The PDK used here is ASAP7 with modified .lib files: the timing, capacitance and power values were changed, while the .lef, .gds and wire RC files are unchanged. All results below are for the modified .lib, and differ from what the original PDK gives.

<file path="config.mk">
export PLATFORM = asap7
export DESIGN_NAME = bus_fabric
export DESIGN_NICKNAME = d
export VERILOG_FILES = /design/src/rtl/bus_pkg.sv /design/src/rtl/bus_arbiter.sv /design/src/rtl/bus_fabric.sv
export SDC_FILE = /design/constraint.sdc
export NUM_CORES = 1
export LEC_CHECK = 0
export ABC_AREA = 1
export ABC_CLOCK_PERIOD_IN_PS = 274
export BC_NLDM_LIB_FILES = /design/modified/asap7sc7p5t_AO_RVT_FF_nldm_211120.lib /design/modified/asap7sc7p5t_INVBUF_RVT_FF_nldm_220122.lib /design/modified/asap7sc7p5t_OA_RVT_FF_nldm_211120.lib /design/modified/asap7sc7p5t_SIMPLE_RVT_FF_nldm_211120.lib /design/modified/asap7sc7p5t_SEQ_RVT_FF_nldm_220123.lib
export BUFFER_PORTS_ARGS = -buffer_cell BUFx2_ASAP7_75t_R
export CORE_AREA = 2 2 19.7 19.9
export CORNER = BC
export CTS_BUF_LIST = BUFx8_ASAP7_75t_R BUFx16f_ASAP7_75t_R
export CTS_CLUSTER_SIZE = 30
export DETAILED_ROUTE_END_ITERATION = 8
export DIE_AREA = 0 0 21.7 21.9
export PLACE_DENSITY = 0.71
export SETUP_SLACK_MARGIN = 50.0
export SYNTH_ARGS = -nofsm -noshare
export SYNTH_HDL_FRONTEND = slang
export SYNTH_SLANG_ARGS = --single-unit
</file>
<file path="constraint.sdc">
# times in ps, capacitances in fF
create_clock -name clk -period 274 [get_ports clk]
set_input_delay 27.4 -clock clk [delete_from_list [all_inputs] [get_ports clk]]
set_output_delay 27.4 -clock clk [all_outputs]
set_load 1 [all_outputs]
</file>
<file path="src/rtl/bus_pkg.sv">
// Shared bus fabric constants: default widths, master/slave counts, owner
// encoding and the position of the slave-index field in the word address.
package bus_pkg;
  localparam int ADDR_W_DEF = 30;
  localparam int DATA_W_DEF = 32;
  localparam int NUM_M      = 4;
  localparam int NUM_S      = 8;
  localparam int OWNER_W    = $clog2(NUM_M);
  localparam int SEL_W      = $clog2(NUM_S);

  typedef logic [OWNER_W-1:0] owner_t;
  localparam owner_t OWNER_RST = '0;

  // Slave index occupies the top SEL_W bits of the word address.
  function automatic logic [SEL_W-1:0] slave_sel(input logic [ADDR_W_DEF-1:0] addr);
    return addr[ADDR_W_DEF-1 -: SEL_W];
  endfunction
endpackage

</file>
<file path="src/rtl/bus_arbiter.sv">
// Rotating-priority arbiter: owner keeps the bus while requesting; on release
// the next requester after the owner (mod NUM_M) wins on the following edge.
module bus_arbiter
  import bus_pkg::*;
(
  input  logic             clk,
  input  logic             reset,
  input  logic [NUM_M-1:0] req_n_i,
  output logic [NUM_M-1:0] grnt_n_o,
  output owner_t           owner_o
);
  owner_t owner_q, owner_d;
  owner_t cand;
  logic   found;

  always_comb begin
    owner_d = owner_q;
    cand    = '0;
    found   = 1'b0;
    if (req_n_i[owner_q]) begin
      for (int i = 1; i < NUM_M; i++) begin
        cand = owner_q + OWNER_W'(i);
        if (!found && !req_n_i[cand]) begin
          owner_d = cand;
          found   = 1'b1;
        end
      end
    end
  end

  always_ff @(posedge clk) begin
    if (reset) owner_q <= OWNER_RST;
    else       owner_q <= owner_d;
  end

  assign grnt_n_o = ~(NUM_M'(1) << owner_q);
  assign owner_o  = owner_q;
endmodule

</file>
<file path="src/rtl/bus_fabric.sv">
// Four-master / eight-slave shared bus: arbiter picks the owner, the owner's
// signals drive the slave bus, top address bits select the slave.
// Build option BUS_CS_AS_GATE_EN: chip selects qualified by s_as_.
module bus_fabric
  import bus_pkg::*;
#(
  parameter int ADDR_W = ADDR_W_DEF,
  parameter int DATA_W = DATA_W_DEF
) (
  input  logic              clk,
  input  logic              reset,
  input  logic              m0_req_,
  input  logic              m1_req_,
  input  logic              m2_req_,
  input  logic              m3_req_,
  input  logic [ADDR_W-1:0] m0_addr,
  input  logic              m0_as_,
  input  logic              m0_rw,
  input  logic [DATA_W-1:0] m0_wr_data,
  input  logic [ADDR_W-1:0] m1_addr,
  input  logic              m1_as_,
  input  logic              m1_rw,
  input  logic [DATA_W-1:0] m1_wr_data,
  input  logic [ADDR_W-1:0] m2_addr,
  input  logic              m2_as_,
  input  logic              m2_rw,
  input  logic [DATA_W-1:0] m2_wr_data,
  input  logic [ADDR_W-1:0] m3_addr,
  input  logic              m3_as_,
  input  logic              m3_rw,
  input  logic [DATA_W-1:0] m3_wr_data,
  input  logic [DATA_W-1:0] s0_rd_data,
  input  logic              s0_rdy_,
  input  logic [DATA_W-1:0] s1_rd_data,
  input  logic              s1_rdy_,
  input  logic [DATA_W-1:0] s2_rd_data,
  input  logic              s2_rdy_,
  input  logic [DATA_W-1:0] s3_rd_data,
  input  logic              s3_rdy_,
  input  logic [DATA_W-1:0] s4_rd_data,
  input  logic              s4_rdy_,
  input  logic [DATA_W-1:0] s5_rd_data,
  input  logic              s5_rdy_,
  input  logic [DATA_W-1:0] s6_rd_data,
  input  logic              s6_rdy_,
  input  logic [DATA_W-1:0] s7_rd_data,
  input  logic              s7_rdy_,
  output logic [ADDR_W-1:0] s_addr,
  output logic              s_as_,
  output logic              s_rw,
  output logic [DATA_W-1:0] s_wr_data,
  output logic              s0_cs_,
  output logic              s1_cs_,
  output logic              s2_cs_,
  output logic              s3_cs_,
  output logic              s4_cs_,
  output logic              s5_cs_,
  output logic              s6_cs_,
  output logic              s7_cs_,
  output logic [DATA_W-1:0] m_rd_data,
  output logic              m_rdy_,
  output logic              m0_grnt_,
  output logic              m1_grnt_,
  output logic              m2_grnt_,
  output logic              m3_grnt_
);
  logic [NUM_M-1:0][ADDR_W-1:0] m_addr_a;
  logic [NUM_M-1:0][DATA_W-1:0] m_wdat_a;
  logic [NUM_M-1:0]             m_as_a, m_rw_a, req_n, grnt_n;
  logic [NUM_S-1:0][DATA_W-1:0] s_rdat_a;
  logic [NUM_S-1:0]             s_rdy_a, cs_n;
  logic [SEL_W-1:0]             sel;
  owner_t                       owner;

  assign m_addr_a = {m3_addr, m2_addr, m1_addr, m0_addr};
  assign m_wdat_a = {m3_wr_data, m2_wr_data, m1_wr_data, m0_wr_data};
  assign m_as_a   = {m3_as_, m2_as_, m1_as_, m0_as_};
  assign m_rw_a   = {m3_rw, m2_rw, m1_rw, m0_rw};
  assign req_n    = {m3_req_, m2_req_, m1_req_, m0_req_};
  assign s_rdat_a = {s7_rd_data, s6_rd_data, s5_rd_data, s4_rd_data,
                     s3_rd_data, s2_rd_data, s1_rd_data, s0_rd_data};
  assign s_rdy_a  = {s7_rdy_, s6_rdy_, s5_rdy_, s4_rdy_,
                     s3_rdy_, s2_rdy_, s1_rdy_, s0_rdy_};

  bus_arbiter u_arb (
    .clk      (clk),
    .reset    (reset),
    .req_n_i  (req_n),
    .grnt_n_o (grnt_n),
    .owner_o  (owner)
  );

  assign {m3_grnt_, m2_grnt_, m1_grnt_, m0_grnt_} = grnt_n;

  assign s_addr    = m_addr_a[owner];
  assign s_as_     = m_as_a[owner];
  assign s_rw      = m_rw_a[owner];
  assign s_wr_data = m_wdat_a[owner];

  assign sel = s_addr[ADDR_W-1 -: SEL_W];

`ifdef BUS_CS_AS_GATE_EN
  assign cs_n = s_as_ ? '1 : ~(NUM_S'(1) << sel);
`else
  assign cs_n = ~(NUM_S'(1) << sel);
`endif

  assign {s7_cs_, s6_cs_, s5_cs_, s4_cs_, s3_cs_, s2_cs_, s1_cs_, s0_cs_} = cs_n;

  assign m_rd_data = s_rdat_a[sel];
  assign m_rdy_    = s_rdy_a[sel];
endmodule

</file>
<file path="asap7_excerpts/config.mk">
# Excerpt of asap7/config.mk
# A value set with ?= is a default, which the design's own settings replace.
export DONT_USE_CELLS          = *x1p*_ASAP7* *xp*_ASAP7*
export DONT_USE_CELLS          += SDF* ICG*
export IO_PLACER_H             ?= M4
export IO_PLACER_V             ?= M5
export MIN_ROUTING_LAYER       ?= M2
export MIN_CLK_ROUTING_LAYER   ?= M4
export MAX_ROUTING_LAYER       ?= M7
</file>
<file path="asap7_excerpts/tech.lef">
# Excerpt of asap7/lef/asap7_tech_1x_201209.lef
LAYER M2
  TYPE ROUTING ;
  DIRECTION HORIZONTAL ;
  WIDTH 0.018 ;
  PITCH 0.045 0.036 ;
END M2
LAYER M3
  TYPE ROUTING ;
  DIRECTION VERTICAL ;
  PITCH 0.036 ;
  WIDTH 0.018 ;
END M3
LAYER M4
  TYPE ROUTING ;
  DIRECTION HORIZONTAL ;
  PITCH 0.048 ;
  WIDTH 0.024 ;
END M4
LAYER M5
  TYPE ROUTING ;
  DIRECTION VERTICAL ;
  PITCH 0.048 ;
  WIDTH 0.024 ;
END M5
LAYER M6
  TYPE ROUTING ;
  DIRECTION HORIZONTAL ;
  PITCH 0.064 ;
  WIDTH 0.032 ;
END M6
LAYER M7
  TYPE ROUTING ;
  DIRECTION VERTICAL ;
  PITCH 0.064 ;
  WIDTH 0.032 ;
  TYPE ROUTING ;
  DIRECTION VERTICAL ;
END M7
# Excerpt of asap7/lef/asap7sc7p5t_28_R_1x_220121a.lef
SITE asap7sc7p5t
  CLASS CORE ;
  SIZE 0.054 BY 0.270 ;
END asap7sc7p5t
</file>
<file path="asap7_excerpts/setRC.tcl">
# Excerpt of asap7/setRC.tcl
# Resistance in kohm and capacitance in fF, per um of wire. Final timing uses extracted values instead.
set_layer_rc -layer M2 -resistance 4.62311E-02 -capacitance 1.84542E-01
set_layer_rc -layer M3 -resistance 3.63251E-02 -capacitance 1.53955E-01
set_layer_rc -layer M4 -resistance 2.03083E-02 -capacitance 1.89434E-01
set_layer_rc -layer M5 -resistance 1.93005E-02 -capacitance 1.71593E-01
set_layer_rc -layer M6 -resistance 1.18619E-02 -capacitance 1.76146E-01
set_layer_rc -layer M7 -resistance 1.25311E-02 -capacitance 1.47030E-01
set_wire_rc -signal -resistance 3.23151E-02 -capacitance 1.73323E-01
set_wire_rc -clock -resistance 5.13971E-02 -capacitance 1.44549E-01
</file>
<file path="asap7_excerpts/modified/cells.lib">
/* Modified .lib (not the original ASAP7 values) */
/* An excerpt, not the whole library; the values are the modified ones that the flow read. It holds,
   for a selection of cell families, the type with the most instances after synthesis (run 1). It
   also covers part of the worst setup path after layout (run 1). Some of that path's arcs have
   their delay table, with only the index points near the path's slews and loads. Further tables are
   examples, with their first few index points only. All files have the units and conditions of the
   first. Everything else is left out. */
/* /design/modified/asap7sc7p5t_AO_RVT_FF_nldm_211120.lib (modified) */
library (asap7sc7p5t_AO_RVT_FF_nldm_211120) {
  delay_model : table_lookup;
  capacitive_load_unit (1,ff);
  leakage_power_unit : "1pW";
  time_unit : "1ps";
  voltage_unit : "1V";
  input_threshold_pct_fall : 50;
  input_threshold_pct_rise : 50;
  nom_voltage : 0.77;
  output_threshold_pct_fall : 50;
  output_threshold_pct_rise : 50;
  slew_lower_threshold_pct_fall : 10;
  slew_lower_threshold_pct_rise : 10;
  slew_upper_threshold_pct_fall : 90;
  slew_upper_threshold_pct_rise : 90;
  lu_table_template (delay_template_7x7_x1) {
    variable_1 : input_net_transition;
    variable_2 : total_output_net_capacitance;
  }
  power_lut_template (power_template_7x7_x1) {
    variable_1 : input_transition_time;
    variable_2 : total_output_net_capacitance;
  }
  cell (AOI21x1_ASAP7_75t_R) {
    area : 0.11664;
    leakage_power () {
      value : 52.5152;
    }
    pin (Y) {
      direction : output;
      function : "(!A1 * !B) + (!A2 * !B)";
      timing () {
        related_pin : "A1";
        timing_sense : negative_unate;
        timing_type : combinational;
        cell_rise (delay_template_7x7_x1) {
          index_1 ("5, 10, 20");
          index_2 ("0.36, 0.72, 1.44");
          values ( \
            "6.26655, 7.35459, 9.42769", \
            "7.25377, 8.46334, 10.5723", \
            "8.60445, 9.99721, 12.4838" \
          );
        }
      }
      internal_power () {
        related_pin : "B";
        when : "(!A1 * !A2)";
        rise_power (power_template_7x7_x1) {
          index_1 ("5, 10, 20");
          index_2 ("0.36, 0.72, 1.44");
          values ( \
            "0.302064, 0.306511, 0.311133", \
            "0.296981, 0.299448, 0.3038", \
            "0.300928, 0.301811, 0.303395" \
          );
        }
      }
    }
    pin (A1) {
      direction : input;
      capacitance : 1.12821;
    }
    pin (A2) {
      direction : input;
      capacitance : 0.991691;
    }
    pin (B) {
      direction : input;
      capacitance : 1.12987;
    }
  }
}
/* /design/modified/asap7sc7p5t_INVBUF_RVT_FF_nldm_220122.lib (modified) */
library (asap7sc7p5t_INVBUF_RVT_FF_nldm_211120) {
  lu_table_template (delay_template_7x7_x1) {
    variable_1 : input_net_transition;
    variable_2 : total_output_net_capacitance;
  }
  power_lut_template (power_template_7x7_x1) {
    variable_1 : input_transition_time;
    variable_2 : total_output_net_capacitance;
  }
  cell (BUFx2_ASAP7_75t_R) {
    area : 0.0729;
    leakage_power () {
      value : 80.8901;
    }
    pin (Y) {
      direction : output;
      function : "A";
    }
    pin (A) {
      direction : input;
      capacitance : 0.698221;
    }
  }
  cell (BUFx3_ASAP7_75t_R) {
    area : 0.08748;
    pin (Y) {
      direction : output;
      function : "A";
      timing () {
        related_pin : "A";
        timing_sense : positive_unate;
        timing_type : combinational;
        cell_rise (delay_template_7x7_x1) {
          index_1 ("20, 40");
          index_2 ("1.44, 2.88");
          values ( \
            "20.0984, 22.2187", \
            "24.6342, 26.8332" \
          );
        }
      }
    }
    pin (A) {
      direction : input;
      capacitance : 0.839151;
    }
  }
  cell (INVx1_ASAP7_75t_R) {
    area : 0.04374;
    leakage_power () {
      value : 20.222;
    }
    pin (Y) {
      direction : output;
      function : "!A";
      internal_power () {
        related_pin : "A";
        rise_power (power_template_7x7_x1) {
          index_1 ("5, 10");
          index_2 ("0.72, 1.44, 2.88");
          values ( \
            "0.160797, 0.165606, 0.169552", \
            "0.15482, 0.157715, 0.160644" \
          );
        }
      }
    }
    pin (A) {
      direction : input;
      capacitance : 0.608507;
    }
  }
  cell (INVx4_ASAP7_75t_R) {
    area : 0.08748;
    pin (Y) {
      direction : output;
      function : "!A";
      timing () {
        related_pin : "A";
        timing_sense : negative_unate;
        timing_type : combinational;
        cell_rise (delay_template_7x7_x1) {
          index_1 ("20, 40, 80");
          index_2 ("5.76, 11.52, 23.04");
          values ( \
            "10.2233, 14.3779, 21.3593", \
            "13.5369, 19.1301, 27.5794", \
            "18.234, 25.657, 36.9434" \
          );
        }
      }
    }
    pin (A) {
      direction : input;
      capacitance : 2.30804;
    }
  }
}
/* /design/modified/asap7sc7p5t_OA_RVT_FF_nldm_211120.lib (modified) */
library (asap7sc7p5t_OA_RVT_FF_nldm_211120) {
  lu_table_template (delay_template_7x7_x1) {
    variable_1 : input_net_transition;
    variable_2 : total_output_net_capacitance;
  }
  power_lut_template (power_template_7x7_x1) {
    variable_1 : input_transition_time;
    variable_2 : total_output_net_capacitance;
  }
  cell (OAI21x1_ASAP7_75t_R) {
    area : 0.11664;
    leakage_power () {
      value : 61.355;
    }
    pin (Y) {
      direction : output;
      function : "(!A1 * !A2) + (!B)";
      timing () {
        related_pin : "A1";
        timing_sense : negative_unate;
        timing_type : combinational;
        cell_rise (delay_template_7x7_x1) {
          index_1 ("5, 10, 20");
          index_2 ("0.72, 1.44");
          values ( \
            "10.75, 13.4515", \
            "12.8726, 15.5317", \
            "16.4151, 19.704" \
          );
        }
      }
      internal_power () {
        related_pin : "B";
        when : "(!A1 * A2)";
        rise_power (power_template_7x7_x1) {
          index_1 ("5, 10, 20");
          index_2 ("0.72, 1.44");
          values ( \
            "0.291415, 0.29705", \
            "0.284664, 0.288064", \
            "0.284745, 0.287325" \
          );
        }
      }
    }
    pin (A1) {
      direction : input;
      capacitance : 1.14007;
    }
    pin (A2) {
      direction : input;
      capacitance : 0.992606;
    }
    pin (B) {
      direction : input;
      capacitance : 1.26858;
    }
  }
}
/* /design/modified/asap7sc7p5t_SIMPLE_RVT_FF_nldm_211120.lib (modified) */
library (asap7sc7p5t_SIMPLE_RVT_FF_nldm_250407) {
  lu_table_template (delay_template_7x7) {
    variable_1 : input_net_transition;
    variable_2 : total_output_net_capacitance;
  }
  cell (AND2x4_ASAP7_75t_R) {
    area : 0.1458;
    pin (Y) {
      direction : output;
      function : "(A * B)";
      timing () {
        related_pin : "A";
        timing_sense : positive_unate;
        timing_type : combinational;
        cell_rise (delay_template_7x7) {
          index_1 ("10, 20, 40");
          index_2 ("5.76, 11.52, 23.04");
          values ( \
            "20.1014, 25.02, 34.0573", \
            "22.058, 27.0121, 36.0535", \
            "24.8813, 29.9112, 39.0419" \
          );
        }
      }
    }
    pin (A) {
      direction : input;
      capacitance : 1.13957;
    }
    pin (B) {
      direction : input;
      capacitance : 1.09817;
    }
  }
  cell (AND3x1_ASAP7_75t_R) {
    area : 0.08748;
    cell_leakage_power : 32.2411;
    leakage_power () {
      value : 32.2411;
    }
    pin (Y) {
      direction : output;
      function : "(A * B * C)";
    }
    pin (A) {
      direction : input;
      capacitance : 0.659855;
    }
    pin (B) {
      direction : input;
      capacitance : 0.618571;
    }
    pin (C) {
      direction : input;
      capacitance : 0.651871;
    }
  }
  cell (NAND2x1_ASAP7_75t_R) {
    area : 0.08748;
    cell_leakage_power : 51.8462;
    leakage_power () {
      value : 51.8462;
    }
    pin (Y) {
      direction : output;
      function : "(!A) + (!B)";
      timing () {
        related_pin : "A";
        timing_sense : negative_unate;
        timing_type : combinational;
        cell_rise (delay_template_7x7) {
          index_1 ("5, 10, 20");
          index_2 ("0.72, 1.44, 2.88");
          values ( \
            "12.0202, 15.1237, 21.1564", \
            "14.5607, 17.6827, 23.7565", \
            "19.0562, 22.7709, 29.0842" \
          );
        }
      }
    }
    pin (A) {
      direction : input;
      capacitance : 1.31636;
    }
    pin (B) {
      direction : input;
      capacitance : 1.31827;
    }
  }
  cell (NOR2x1_ASAP7_75t_R) {
    area : 0.08748;
    cell_leakage_power : 33.4872;
    leakage_power () {
      value : 33.4872;
    }
    pin (Y) {
      direction : output;
      function : "(!A * !B)";
    }
    pin (A) {
      direction : input;
      capacitance : 1.03497;
    }
    pin (B) {
      direction : input;
      capacitance : 1.04898;
    }
  }
  cell (NOR2x2_ASAP7_75t_R) {
    area : 0.1458;
    pin (Y) {
      direction : output;
      function : "(!A * !B)";
      timing () {
        related_pin : "B";
        timing_sense : negative_unate;
        timing_type : combinational;
        cell_fall (delay_template_7x7) {
          index_1 ("5, 10");
          index_2 ("2.88, 5.76");
          values ( \
            "12.487, 18.132", \
            "14.8825, 20.5931" \
          );
        }
      }
    }
    pin (A) {
      direction : input;
      capacitance : 2.00289;
    }
    pin (B) {
      direction : input;
      capacitance : 2.11525;
    }
  }
  cell (XNOR2x2_ASAP7_75t_R) {
    area : 0.16038;
    cell_leakage_power : 94.1626;
    leakage_power () {
      value : 94.1626;
    }
    pin (Y) {
      direction : output;
      function : "(A * B) + (!A * !B)";
      timing () {
        related_pin : "A";
        timing_sense : non_unate;
        timing_type : combinational;
        cell_rise (delay_template_7x7) {
          index_1 ("5, 10");
          index_2 ("1.44, 2.88, 5.76");
          values ( \
            "19.6985, 21.8526, 25.7198", \
            "20.7962, 22.9553, 26.8187" \
          );
        }
      }
    }
    pin (A) {
      direction : input;
      capacitance : 1.00648;
    }
    pin (B) {
      direction : input;
      capacitance : 0.943336;
    }
  }
}
/* /design/modified/asap7sc7p5t_SEQ_RVT_FF_nldm_220123.lib (modified) */
library (asap7sc7p5t_SEQ_RVT_FF_nldm_220123) {
  lu_table_template (delay_template_7x7) {
    variable_1 : input_net_transition;
    variable_2 : total_output_net_capacitance;
  }
  cell (DFFHQNx1_ASAP7_75t_R) {
    area : 0.2916;
    leakage_power () {
      value : 67.8141;
    }
    pin (QN) {
      direction : output;
      function : "IQN";
    }
    pin (CLK) {
      direction : input;
      capacitance : 0.636852;
    }
    pin (D) {
      direction : input;
      capacitance : 0.758047;
    }
    ff (IQN,IQNN) {
      clocked_on : "CLK";
      next_state : "!D";
    }
  }
  cell (DFFHQNx2_ASAP7_75t_R) {
    area : 0.30618;
    pin (QN) {
      direction : output;
      function : "IQN";
      timing () {
        related_pin : "CLK";
        timing_sense : non_unate;
        timing_type : rising_edge;
        cell_fall (delay_template_7x7) {
          index_1 ("5, 10, 20");
          index_2 ("5.76, 11.52");
          values ( \
            "56.5784, 67.5438", \
            "58.3085, 69.2739", \
            "61.3693, 72.3353" \
          );
        }
      }
    }
    pin (CLK) {
      direction : input;
      capacitance : 0.63679;
    }
    pin (D) {
      direction : input;
      capacitance : 0.758295;
    }
    ff (IQN,IQNN) {
      clocked_on : "CLK";
      next_state : "!D";
    }
  }
}
</file>
The following results are with the modified .lib, not the original.
Yosys cells after proc, flatten, opt, wreduce, memory -nomap -nowiden --
Cells that the tools add are included.
Operators by class: add/sub/neg operators 3, magnitude comparators 5, equality and inequality tests 1, shift-type cells 2, muxes and demuxes 27, bitwise logic cells 2, reduce and logical (&&, ||, !) cells 7
Operators with widths (number):
- $bmux W32 S3 | 1
- $bmux W32 S2 | 1
- $mux W32 | 2
- $bmux W30 S2 | 1
- $mux W30 | 1
- $bmux W1 S2 | 6
- $lt A2 B3 Y1 const B | 4
- $mux W1 | 11
- $not A8 Y8 | 1
- $shl A1 B3 Y8 const A | 1
- $mux W2 | 3
- $add A2 B2 Y2 const B | 2
- $logic_not A1 Y1 | 4
- $lt A3 B4 Y1 const B | 1
- $not A4 Y4 | 1
- $shl A1 B2 Y4 const A | 1
- $bmux W1 S3 | 1
- $ne A3 B3 Y1 const B | 1
- $add A2 B1 Y2 const B | 1
- $logic_and A1 B1 Y1 | 2
- $reduce_and A2 Y1 | 1
Storage, ports and cells: bits in registers 2, bits of input ports 526, output and inout bits 109

Depth between registers and ports, before layout --
Gate-level depths: netlist (run 1).
depth in word-level cells 13, mapped depth 14, mapped depth without buffers 11

Hierarchy --
A second synthesis (run 1) with hierarchy kept.
Second synthesis, totals: cells, all modules 1260, area, all modules 114.001 µm²
Modules (own cells, without submodules):
- bus_fabric | instances 1, cells an instance 1196, area each 107.207 µm²
- bus_arbiter | instances 1, cells an instance 64, area each 6.794 µm²

Worst setup path before layout (run 1) --
OpenSTA, ideal clock, no wires.
path type reg2out, from reg u_arb.owner_q[0] (netlist: u_arb.owner_o[0]), to out m_rd_data[10], arrival 271.5 ps, required time 246.6 ps, slack -24.9 ps, stages on the path, launching flop included 13, path through DFFHQNx1 -> BUFx3 -> INVx2 -> BUFx3 -> NAND2x1 -> AOI21x1 -> AOI21x1 -> INVx2 -> BUFx3 -> BUFx3 -> AOI21x1 -> AOI21x1 -> AOI22x1
Between the ends: longest elaborated chain between the ends 4
RTL lines:
- from (decl) | RTL line bus_arbiter.sv:12 | owner_t owner_q, owner_d;
- from (signal assigned) | RTL line bus_arbiter.sv:33 | else owner_q <= owner_d;
- $bmux W30 S2 | RTL line bus_fabric.sv:95 | assign s_addr = m_addr_a[owner];
- $mux W30 (implied by the code) | RTL line bus_fabric.sv:95
- $bmux W32 S3 | RTL line bus_fabric.sv:110 | assign m_rd_data = s_rdat_a[sel];
- $mux W32 (implied by the code) | RTL line bus_fabric.sv:110
- to (decl) | RTL line bus_fabric.sv:60 | output logic [DATA_W-1:0] m_rd_data,
No other way between the ends. The select of a mux whose other input is x is not followed.

Final worst setup path (run 1) --
from reg u_arb.owner_q[0] (netlist: u_arb.owner_o[0]), to out m_rd_data[5]
The elaborated chain is that of the path after synthesis.

The excerpt's cells in the synthesized netlist (run 1) --
Cells by type:
- INVx1 | number 329, area of all instances 14.390 µm²
- AOI21x1 | number 268, area of all instances 31.260 µm²
- BUFx2 | number 82, area of all instances 5.978 µm²
- OAI21x1 | number 70, area of all instances 8.165 µm²
- AND3x1 | number 45, area of all instances 3.937 µm²
- NAND2x1 | number 17, area of all instances 1.487 µm²
- BUFx3 | number 16, area of all instances 1.400 µm²
- NOR2x1 | number 8, area of all instances 0.700 µm²
- DFFHQNx1 | number 2, area of all instances 0.583 µm²
- NOR2x2 | number 2, area of all instances 0.292 µm²
- XNOR2x2 | number 1, area of all instances 0.160 µm²
- AND2x4 | number 1, area of all instances 0.146 µm²
- other types (8) | number 204, area of all instances 32.426 µm²
- total | number 1045, area of all instances 100.923 µm²

Cell delays on the worst setup path of the routed design (run 1) --
Extracted parasitics: loads include the wires, and delays are computed at the effective capacitance, not at the whole load.
Launch: path type reg2out, clock arrival at the launching flip-flop 39.8 ps
Arc by arc:
- DFFHQNx2 | pins CLK -> QN, transitions rise -> fall, input wire delay 0.0 ps, input transition 8.0 ps, load capacitance 7.60 fF, arc delay 60.8 ps
- INVx4 | pins A -> Y, transitions fall -> rise, input wire delay 0.4 ps, input transition 38.6 ps, load capacitance 9.69 fF, arc delay 16.2 ps
- BUFx3 | pins A -> Y, transitions rise -> rise, input wire delay 1.6 ps, input transition 24.1 ps, load capacitance 1.63 fF, arc delay 21.3 ps
- BUFx6f | pins A -> Y, transitions rise -> rise, input wire delay 0.1 ps, input transition 9.0 ps, load capacitance 4.05 fF, arc delay 16.6 ps
- NOR2x2 | pins B -> Y, transitions rise -> fall, input wire delay 0.4 ps, input transition 9.6 ps, load capacitance 4.71 fF, arc delay 18.1 ps
- AOI22x1 | pins A1 -> Y, transitions fall -> rise, input wire delay 0.2 ps, input transition 40.4 ps, load capacitance 1.26 fF, arc delay 20.3 ps
- AND2x4 | pins A -> Y, transitions rise -> rise, input wire delay 0.1 ps, input transition 23.5 ps, load capacitance 6.13 fF, arc delay 22.7 ps
- INVx5 | pins A -> Y, transitions rise -> fall, input wire delay 0.4 ps, input transition 15.5 ps, load capacitance 25.59 fF, arc delay 10.7 ps
- BUFx12f | pins A -> Y, transitions fall -> fall, input wire delay 12.1 ps, input transition 46.5 ps, load capacitance 6.89 fF, arc delay 28.4 ps
- BUFx6f | pins A -> Y, transitions fall -> fall, input wire delay 0.5 ps, input transition 11.2 ps, load capacitance 3.65 fF, arc delay 17.9 ps
- AOI21x1 | pins A1 -> Y, transitions fall -> rise, input wire delay 0.3 ps, input transition 8.5 ps, load capacitance 0.63 fF, arc delay 7.8 ps
- INVx1 | pins A -> Y, transitions rise -> fall, input wire delay 0.0 ps, input transition 12.1 ps, load capacitance 0.83 fF, arc delay 5.9 ps
- BUFx2 | pins A -> Y, transitions fall -> fall, input wire delay 0.1 ps, input transition 6.6 ps, load capacitance 1.48 fF, arc delay 17.7 ps
End of the path: arrival 320.5 ps, required time 246.6 ps, slack -73.9 ps

The following results are with the modified .lib, not the original.
==> impl_metrics.env, run 1 <==
export IMPL_max_slew_margin_pct=63.79
export IMPL_violations="negative setup slack"
export IMPL_io_buffers=634
export IMPL_numCtsBuffers=3
export IMPL_start_kind="flip-flop"
export IMPL_largest_register_ffs=2
export IMPL_cp_max_fo=12
export IMPL_num_io_pins=635
export IMPL_via_per_inst=7.303
export IMPL_antenna_left=0
export IMPL_ys_top_cells_by_area="AOI21x1 31%, INVx1 14%, AOI221x1 12%"
export IMPL_place_area_sq_um=154.5
export IMPL_clock_fmax_mhz=2875
export IMPL_die_x_um=21.70
export IMPL_netlist_area_sq_um=100.9
export IMPL_power_leakage_nw=72.81
export IMPL_crit_arrival_ps=320
export IMPL_cap_violations=0
export IMPL_status="finished with violations"
export IMPL_syn_num_nets=1571
export IMPL_mostFrequentLayoutCell="BUFx2"
export IMPL_required_ps=247
export IMPL_post_dp_hpwl_mm=5.291
export IMPL_die_area_sq_um=475.2
export IMPL_finalHoldWorstSlack_ps=12.03
export IMPL_drt_pass1_iter_count=4
export IMPL_power_total_w=0.005036
export IMPL_grt_start_max_net_pins=33
export IMPL_final_setup_skew_ps=0.7260
export IMPL_std_cell_rows=65
export IMPL_final_cell_area_sq_um=165.9
export IMPL_gp_congestion=0.7286
export IMPL_critPathCaptureType="output port"
export IMPL_die_y_um=21.90
export IMPL_syn_avg_cell_area_sq_um=0.09658
export IMPL_cts_tree="done"
export IMPL_power_density_nw_per_um2=30350
export IMPL_seq_area_frac_synth_pct=0.5779
export IMPL_r2r_cells=12
export IMPL_multi_input_area_sq_um=79.48
export IMPL_clkLatencyLatePin_ps=40
export IMPL_layout_setup_ws_ps=-73.86
export IMPL_cts_root_buffer="BUFx8"
export IMPL_grt_total_usage_pct=14.65
export IMPL_drc=0
export IMPL_fin_util_pct=53.71
export IMPL_ys_warn_count=1
export IMPL_period_minus_slack_ps=347.9
export IMPL_synth_top_area_share_pct=30.97
export IMPL_hp_class="input pin to flip-flop"
export IMPL_rsz0062_at_grt="yes"
export IMPL_area_delta_synth_final_pct=64.42
export IMPL_final_cell_mix="623 x BUFx2, 318 x INVx1, 268 x AOI21x1"
export IMPL_clk_pin_slew_ps=8
export IMPL_synth_seq_cells=2
export IMPL_drive_above_1_share_pct=47.53
export IMPL_timing_hold_worst_path_depth=3
export IMPL_grt_pass1_wl_mm=8.381
export IMPL_setup_viol=108
export IMPL_via_count=13520
export IMPL_drtIter0Drc=193
export IMPL_fin_nets=2248
export IMPL_core_area_sq_um=309.0
export IMPL_ys_types=20
export IMPL_wire_per_inst_um=3.281
export IMPL_synthesis_instances=1045
export IMPL_cts_buffer_depth=2
export IMPL_n_fill_cell=1639
export IMPL_post_place_ws_ps=-51.95
export IMPL_overflow=0
export IMPL_htreeDepth=1
export IMPL_hold_buffers=0
export IMPL_fin_crit_sh_pct=127.0
export IMPL_antenna_cells=0
export IMPL_hold_viol=0
export IMPL_cts_sinks=2
export IMPL_synth_area_leader_cell="AOI21x1"
export IMPL_first_global_vias=12610
export IMPL_ir_worst_vdd_v=0.007159
export IMPL_worst_pin_slew_ps=115.9
export IMPL_criticalPathCategory="flip-flop to output port"
export IMPL_start_util_pct=32.67
export IMPL_slew_violations=0
export IMPL_seqCellArea_sq_um=0.6124
export IMPL_wirelength_mm=6.074
[power breakdown]
group | total [W] | internal, W | leakage [nW] | switching [W]
Combinational | 0.00494 | 0.00220 | 72.2 | 0.00274
Clock | 0.0000606 | 0.0000493 | 0.435 | 0.0000113
Sequential | 0.0000399 | 0.0000248 | 0.180 | 0.0000151
[logic make-up (layout without fill, tap and decap cells)]
group / count (synthesis) / in the layout / synth area share, %
compound gates: 529 / 529 / 70.08
buf+inv: 430 / 1106 / 21.74
simple gates: 82 / 82 / 7.281
xor+xnor: 2 / 2 / 0.3178
flops: 2 / 2 / 0.5779
[per-layer routing]
layer	wire (um)	up-vias	track usage (%)
M1	-	4879	-
M2	1819	6754	27.22
M3	2281	1385	23.89
M4	1105	490	10.84
M5	862	8	11.39
M6	0	2	0
M7	5	-	0.1304
[timing repair]
item | in CTS | in global routing
setup buffers | 19 | 2
gates resized for setup | 126 | 28
cloned | 22 | 3
endpoints found under the setup margin | 111 | 111
pin swaps | 23 | 11
[area by class of cell]
| cell class | instances | share of cell area, % |
|---|---|---|
| Multi-Input combinational cell | 613 | 47.90 |
| Timing Repair Buffer | 769 | 40.04 |
| Inverter | 332 | 9.006 |
| Tap cell | 130 | 2.285 |
| Sequential cell | 2 | 0.3690 |
| Clock buffer | 3 | 0.3163 |
| Timing Repair inverter | 1 | 0.06151 |
| Clock inverter | 1 | 0.02636 |
[worst max-delay path, cell delays in order, from the launching register on]
cell,delay [ps]
DFFHQNx2,61
INVx4,16
BUFx3,21
BUFx6f,17
NOR2x2,18
AOI22x1,20
AND2x4,23
INVx5,11
BUFx12f,28
BUFx6f,18
AOI21x1,8
INVx1,6
BUFx2,18
[per-stage QoR]
stage	setup TNS [ps]	instances
after floorplan	-196.9	1045
after global placement	-2363	1801
after detailed placement	-2663	1801
after CTS	-6095	1846
after global routing	-7364	1851
final	-6485	1851
[synthesized netlist by cell type (all sizes together)]
cell,number
NOR2,10
OAI21,70
AOI211,33
XNOR2,1
AOI22,33
AND3,45
DFFHQN,2
BUF,98
AO21,3
NAND2,17
AO22,61
XOR2,1
AOI21,268
AOI221,61
AND2,10
INV,332
[worst paths after layout]
kind | start | end | slack (ps)
worst max-delay path | u_arb.owner_o[0]$_SDFFE_PP0P_ | m_rd_data[5] | -74
worst min-delay path | reset | u_arb.owner_o[1]$_SDFFE_PP0P_ | 12
worst max register to register | u_arb.owner_o[0]$_SDFFE_PP0P_ | u_arb.owner_o[0]$_SDFFE_PP0P_ | -3
worst min register to register | u_arb.owner_o[1]$_SDFFE_PP0P_ | u_arb.owner_o[1]$_SDFFE_PP0P_ | 101
Power figures use the tool's default switching activity.
==> run 2, diff against run 1 <==
--- a/config.mk
+++ b/config.mk
@@ -8,10 +8,10 @@
 export ABC_AREA = 1
 export ABC_CLOCK_PERIOD_IN_PS = 274
 export BC_NLDM_LIB_FILES = /design/modified/asap7sc7p5t_AO_RVT_FF_nldm_211120.lib /design/modified/asap7sc7p5t_INVBUF_RVT_FF_nldm_220122.lib /design/modified/asap7sc7p5t_OA_RVT_FF_nldm_211120.lib /design/modified/asap7sc7p5t_SIMPLE_RVT_FF_nldm_211120.lib /design/modified/asap7sc7p5t_SEQ_RVT_FF_nldm_220123.lib
-export BUFFER_PORTS_ARGS = -buffer_cell BUFx2_ASAP7_75t_R
+export BUFFER_PORTS_ARGS = -buffer_cell BUFx4_ASAP7_75t_R
 export CORE_AREA = 2 2 19.7 19.9
 export CORNER = BC
-export CTS_BUF_LIST = BUFx8_ASAP7_75t_R BUFx16f_ASAP7_75t_R
+export CTS_BUF_LIST = BUFx16f_ASAP7_75t_R
 export CTS_CLUSTER_SIZE = 30
 export DETAILED_ROUTE_END_ITERATION = 8
 export DIE_AREA = 0 0 21.7 21.9
The following results are with the modified .lib, not the original.
==> impl_metrics.env, run 2 (synthesis gave the netlist of run 1 again) <==
export IMPL_status="finished with violations"
export IMPL_violations="negative setup slack"
export IMPL_grt_total_usage_pct=14.40
export IMPL_final_cell_area_sq_um=178.6
export IMPL_cap_violations=0
export IMPL_antenna_left=0
export IMPL_wirelength_mm=6.004
export IMPL_fin_crit_sh_pct=127.6
export IMPL_max_slew_margin_pct=63.11
export IMPL_overflow=0
export IMPL_cp_max_fo=5
export IMPL_htreeDepth=1
export IMPL_area_delta_synth_final_pct=77.00
export IMPL_crit_path_cell_trace="BUFx6f > AND2x4 > INVx2 > AOI21x1 > NOR2x2 > NOR2x2 > BUFx6f > AOI22x1 > AOI22x1 > BUFx4"
export IMPL_slowest_stage="DFFHQNx2"
export IMPL_wl_m4_mm=1.054
export IMPL_io_buffers=634
export IMPL_first_global_vias=12320
export IMPL_m2_length_mm=1.829
export IMPL_required_ps=247
export IMPL_cts_buffer_depth=2
export IMPL_drt_pass1_iter_count=4
export IMPL_layout_setup_ws_ps=-75.65
export IMPL_crit_family="simple AND/OR/NAND/NOR gates"
export IMPL_drc=0
export IMPL_std_cell_rows=65
export IMPL_gp_congestion=0.6982
export IMPL_num_io_pins=635
export IMPL_n_fill_cell=1728
export IMPL_via_per_inst=7.184
export IMPL_start_kind="flip-flop"
export IMPL_post_dp_hpwl_mm=5.365
export IMPL_die_area_sq_um=475.2
export IMPL_hold_viol=0
export IMPL_worst_pin_slew_ps=118.0
export IMPL_ir_worst_vdd_v=0.007607
export IMPL_final_cells=1815
export IMPL_power_leakage_nw=86.26
export IMPL_mostFrequentLayoutCell="BUFx4"
export IMPL_die_x_um=21.70
export IMPL_via_count=13040
export IMPL_slowest_delay_ps=56
export IMPL_place_area_sq_um=171.6
export IMPL_numCtsBuffers=3
export IMPL_wire_per_inst_um=3.308
export IMPL_die_y_um=21.90
export IMPL_drtIter0Drc=182
export IMPL_cts_root_buffer="BUFx16f"
export IMPL_wl_m3_mm=2.114
export IMPL_hold_buffers=0
export IMPL_cts_sinks=2
export IMPL_setup_viol=109
export IMPL_core_area_sq_um=309.0
export IMPL_dp_cells=1787
export IMPL_start_util_pct=32.67
export IMPL_critPathCaptureType="output port"
export IMPL_grt_start_max_net_pins=63
export IMPL_drive_above_1_share_pct=46.71
export IMPL_worst_path_buf_inv=4
export IMPL_clock_fmax_mhz=2860
export IMPL_final_setup_skew_ps=0.7110
export IMPL_clk_pin_slew_ps=6
export IMPL_period_minus_slack_ps=349.6
export IMPL_clkLatencyLatePin_ps=35
export IMPL_slew_violations=0
export IMPL_cts_tree="done"
export IMPL_largest_register_ffs=2
export IMPL_hp_class="input pin to flip-flop"
export IMPL_crit_arrival_ps=322
export IMPL_criticalPathCategory="flip-flop to output port"
export IMPL_fin_nets=2212
export IMPL_antenna_cells=0
export IMPL_rsz0062_at_grt="yes"
export IMPL_power_density_nw_per_um2=28810
export IMPL_final_cell_mix="618 x BUFx4, 324 x INVx1, 268 x AOI21x1"
export IMPL_grt_pass1_wl_mm=8.194
[run 2: changes by cell type in the layout (fill, tap and decap cells not counted), sizes merged]
cell / before / now
AND2: 10 / 11
BUF: 772 / 735
[run 2: per-layer routing]
layer / up-vias / global-route usage, % / share of wire [%]
M1: 4808 / - / -
M2: 6452 / 26.65 / 30
M3: 1285 / 21.82 / 35
M4: 486 / 10.68 / 18
M5: 6 / 13.46 / 17
M6: 2 / 0 / 0
M7: - / 0.2252 / 0.17
[run 2: worst paths after layout]
| kind | slack [ps] | depth (start not counted) | from | end |
|---|---|---|---|---|
| setup reg to reg | 11 | 9 | u_arb.owner_o[0]$_SDFFE_PP0P_ | u_arb.owner_o[1]$_SDFFE_PP0P_ |
| setup / recovery | -76 | 10 | u_arb.owner_o[0]$_SDFFE_PP0P_ | m_rd_data[23] |
| hold / removal | 22 | 3 | reset | u_arb.owner_o[1]$_SDFFE_PP0P_ |
| hold reg to reg | 82 | 3 | u_arb.owner_o[1]$_SDFFE_PP0P_ | u_arb.owner_o[1]$_SDFFE_PP0P_ |
[run 2: worst min-delay path, delay by kind of cell]
kind | cells | cell delay (ps)
buffers and inverters | 1 | 20
AOI/OAI and AO/OA | 2 | 18
[run 2: repair_timing]
action / CTS / global route
setup buffers: 7 / 6
endpoints found under the setup margin: 111 / 111
gates resized for setup: 60 / 42
pin swaps: 13 / 8
gates cloned: 6 / 5
[run 2: power breakdown]
part           internal (W)  switching (W)  leakage (nW)
Sequential        0.0000249     0.00000862         0.180
Combinational       0.00235        0.00265          85.2
Clock             0.0000987      0.0000190         0.920
[run 2: stage by stage]
stage	hold WS (ps)	util (%)	setup TNS [ps]	power, W	setup slack, ps
global route	22.78	57.82	-7247	0.005371	-85.20
CTS	20.16	57.08	-5463	0.005028	-75.06
finish	21.99	57.82	-6346	0.005147	-75.65
global placement	57.64	55.55	-2446	0.004622	-45.00
floorplan	31.99	-	-196.9	0.002960	-9.894
detailed placement	57.58	55.55	-2687	0.004635	-48.85
[run 2: layout make-up]
class                   count  area, sq um  share of cell area [%]
inverters                 332        14.76                   8.260
clock buffers               3       0.9623                  0.5387
multi-input cells         614        79.27                   44.38
well taps                 130        3.791                   2.122
repair buffers            732        79.14                   44.30
clock inverters             1      0.04374                 0.02449
flip-flops and latches      2       0.6124                  0.3428
repair inverters            1      0.05832                 0.03265
==> run 3, diff against run 2 <==
--- a/config.mk
+++ b/config.mk
@@ -15,7 +15,7 @@
 export CTS_CLUSTER_SIZE = 30
 export DETAILED_ROUTE_END_ITERATION = 8
 export DIE_AREA = 0 0 21.7 21.9
-export PLACE_DENSITY = 0.71
+export PLACE_DENSITY_LB_ADDON = 0.1
 export SETUP_SLACK_MARGIN = 50.0
 export SYNTH_ARGS = -nofsm -noshare
 export SYNTH_HDL_FRONTEND = slang
The following results are with the modified .lib, not the original.
==> impl_metrics.env, run 3 (synthesis gave the netlist of run 1 again) <==
export IMPL_status="finished with violations"
export IMPL_violations="negative setup slack"
export IMPL_rsz0062_at_grt="yes"
export IMPL_criticalPathCategory="flip-flop to output port"
export IMPL_crit_path_cell_trace="INVx3 > BUFx6f > NAND2x2 > AOI21x1 > AOI21x1 > INVx3 > BUFx12f > AOI21x1 > AOI21x1 > INVx1 > AOI21x1 > INVx1 > BUFx4"
export IMPL_grt_util_m2_pct=24.17
export IMPL_final_setup_skew_ps=1.024
export IMPL_gp_congestion=0.6336
export IMPL_clk_pin_slew_ps=6
export IMPL_antenna_cells=0
export IMPL_crit_arrival_ps=304
export IMPL_n_fill_cell=1788
export IMPL_cts_sinks=2
export IMPL_critPathCaptureType="output port"
export IMPL_largest_register_ffs=2
export IMPL_cts_root_buffer="BUFx16f"
export IMPL_final_cells=1844
export IMPL_start_kind="flip-flop"
export IMPL_clkLatencyLatePin_ps=35
export IMPL_grt_start_max_net_pins=32
export IMPL_clock_fmax_mhz=3016
export IMPL_crit_top_cell="AOI21x1"
export IMPL_num_io_pins=635
export IMPL_drt_pass1_iter_count=4
export IMPL_drc=0
export IMPL_post_dp_hpwl_mm=4.817
export IMPL_cts_tree="done"
export IMPL_via_per_inst=6.755
export IMPL_hold_viol=0
export IMPL_layout_setup_ws_ps=-57.55
export IMPL_slowest_stage="DFFHQNx2"
export IMPL_use_m3_pct=21.84
export IMPL_period_minus_slack_ps=331.6
export IMPL_htreeDepth=1
export IMPL_antenna_left=0
export IMPL_setup_viol=108
export IMPL_wire_per_inst_um=3.001
export IMPL_die_x_um=21.70
export IMPL_cp_max_fo=17
export IMPL_final_cell_mix="579 x BUFx4, 316 x INVx1, 268 x AOI21x1"
export IMPL_grt_busiest_layer="M2"
export IMPL_slew_violations=0
export IMPL_slowest_delay_ps=57
export IMPL_drive_above_1_share_pct=50.88
export IMPL_required_ps=247
export IMPL_std_cell_rows=65
export IMPL_start_util_pct=32.67
export IMPL_first_global_vias=11860
export IMPL_grt_pass1_wl_mm=7.764
export IMPL_m4_usage_pct=10.73
export IMPL_mostFrequentLayoutCell="BUFx4"
export IMPL_power_leakage_nw=97.92
export IMPL_die_y_um=21.90
export IMPL_wirelength_mm=5.533
export IMPL_area_delta_synth_final_pct=86.13
export IMPL_drtIter0Drc=141
export IMPL_fin_nets=2241
export IMPL_cap_violations=0
export IMPL_fin_crit_sh_pct=121.0
export IMPL_cts_buffer_depth=2
export IMPL_via_count=12460
export IMPL_grt_total_usage_pct=13.42
export IMPL_worst_pin_slew_ps=72.30
export IMPL_ir_worst_vdd_v=0.007100
export IMPL_overflow=0
export IMPL_max_slew_margin_pct=77.41
export IMPL_power_density_nw_per_um2=29120
export IMPL_numCtsBuffers=3
export IMPL_dp_cells=1797
export IMPL_io_buffers=634
export IMPL_hp_class="input pin to flip-flop"
export IMPL_power_total_w=0.005471
export IMPL_die_area_sq_um=475.2
export IMPL_hold_buffers=0
export IMPL_core_area_sq_um=309.0
[run 3: cell count changes in the layout (fill, tap and decap cells not counted), sizes merged]
cell  delta
AND2     -1
INV      -1
BUF     +31
[run 3: metrics by stage]
stage          util [%]  setup TNS, ps  setup slack (ps)  cell area, sq um  hold WS (ps)
3_3_place_gp      56.06         -822.4            -27.87             173.2         57.36
5_1_grt           60.80          -5623            -67.38             187.8         21.55
6_report          60.80          -4836            -57.55             187.8         20.83
4_1_cts           59.90          -4006            -53.97             185.1         19.64
3_5_place_dp      56.06         -919.5            -29.84             173.2         56.89
2_1_floorplan         -         -196.9            -9.894             102.6         31.99
[run 3: layout make-up]
class / instances / area, sq um / share of cell area [%]
Clock buffer: 3 / 0.9623 / 0.5123
Inverter: 332 / 14.96 / 7.963
Timing Repair Buffer: 763 / 87.14 / 46.39
Tap cell: 130 / 3.791 / 2.018
Multi-Input combinational cell: 613 / 80.34 / 42.77
Clock inverter: 1 / 0.04374 / 0.02328
Sequential cell: 2 / 0.6124 / 0.3260
[run 3: worst paths after layout]
kind / from / to / slack [ps] / depth (start not counted)
hold reg to reg: u_arb.owner_o[1]$_SDFFE_PP0P_ / u_arb.owner_o[1]$_SDFFE_PP0P_ / 115 / 4
setup / recovery: u_arb.owner_o[0]$_SDFFE_PP0P_ / m_rd_data[1] / -58 / 13
setup reg to reg: u_arb.owner_o[0]$_SDFFE_PP0P_ / u_arb.owner_o[1]$_SDFFE_PP0P_ / -35 / 13
hold / removal: reset / u_arb.owner_o[1]$_SDFFE_PP0P_ / 21 / 3
[run 3: worst max-delay path, delay by kind of cell, from the launching register on]
| family | cells | cell delay [ps] |
|---|---|---|
| DFF | 1 | 57 |
| buffers and inverters | 7 | 129 |
| and+or+nand+nor | 1 | 12 |
| AOI/OAI and AO/OA | 5 | 58 |
[run 3: power by group]
part	total, W	switching [W]	internal (W)
combinational	0.00532	0.00267	0.00265
sequential	0.0000370	0.0000122	0.0000249
clock	0.000119	0.0000202	0.0000987
total	0.00547	0.00270	0.00277
[run 3: repair_timing]
| action | 4_1_cts | 5_1_grt |
|---|---|---|
| gates resized for setup | 203 | 64 |
| pin swaps | 38 | 48 |
| cloned | 19 | 2 |
| endpoints found under the setup margin | 111 | 111 |
| endpoints found under the hold margin | 0 | 0 |
| setup buffers | 14 | 8 |
[run 3: per-layer routing]
| layer | up-vias | wire (um) |
|---|---|---|
| M1 | 4865 | - |
| M2 | 6159 | 1684 |
| M3 | 1070 | 2088 |
| M4 | 363 | 979 |
| M5 | 0 | 780 |
| M6 | 0 | 0 |
| M7 | - | 0 |
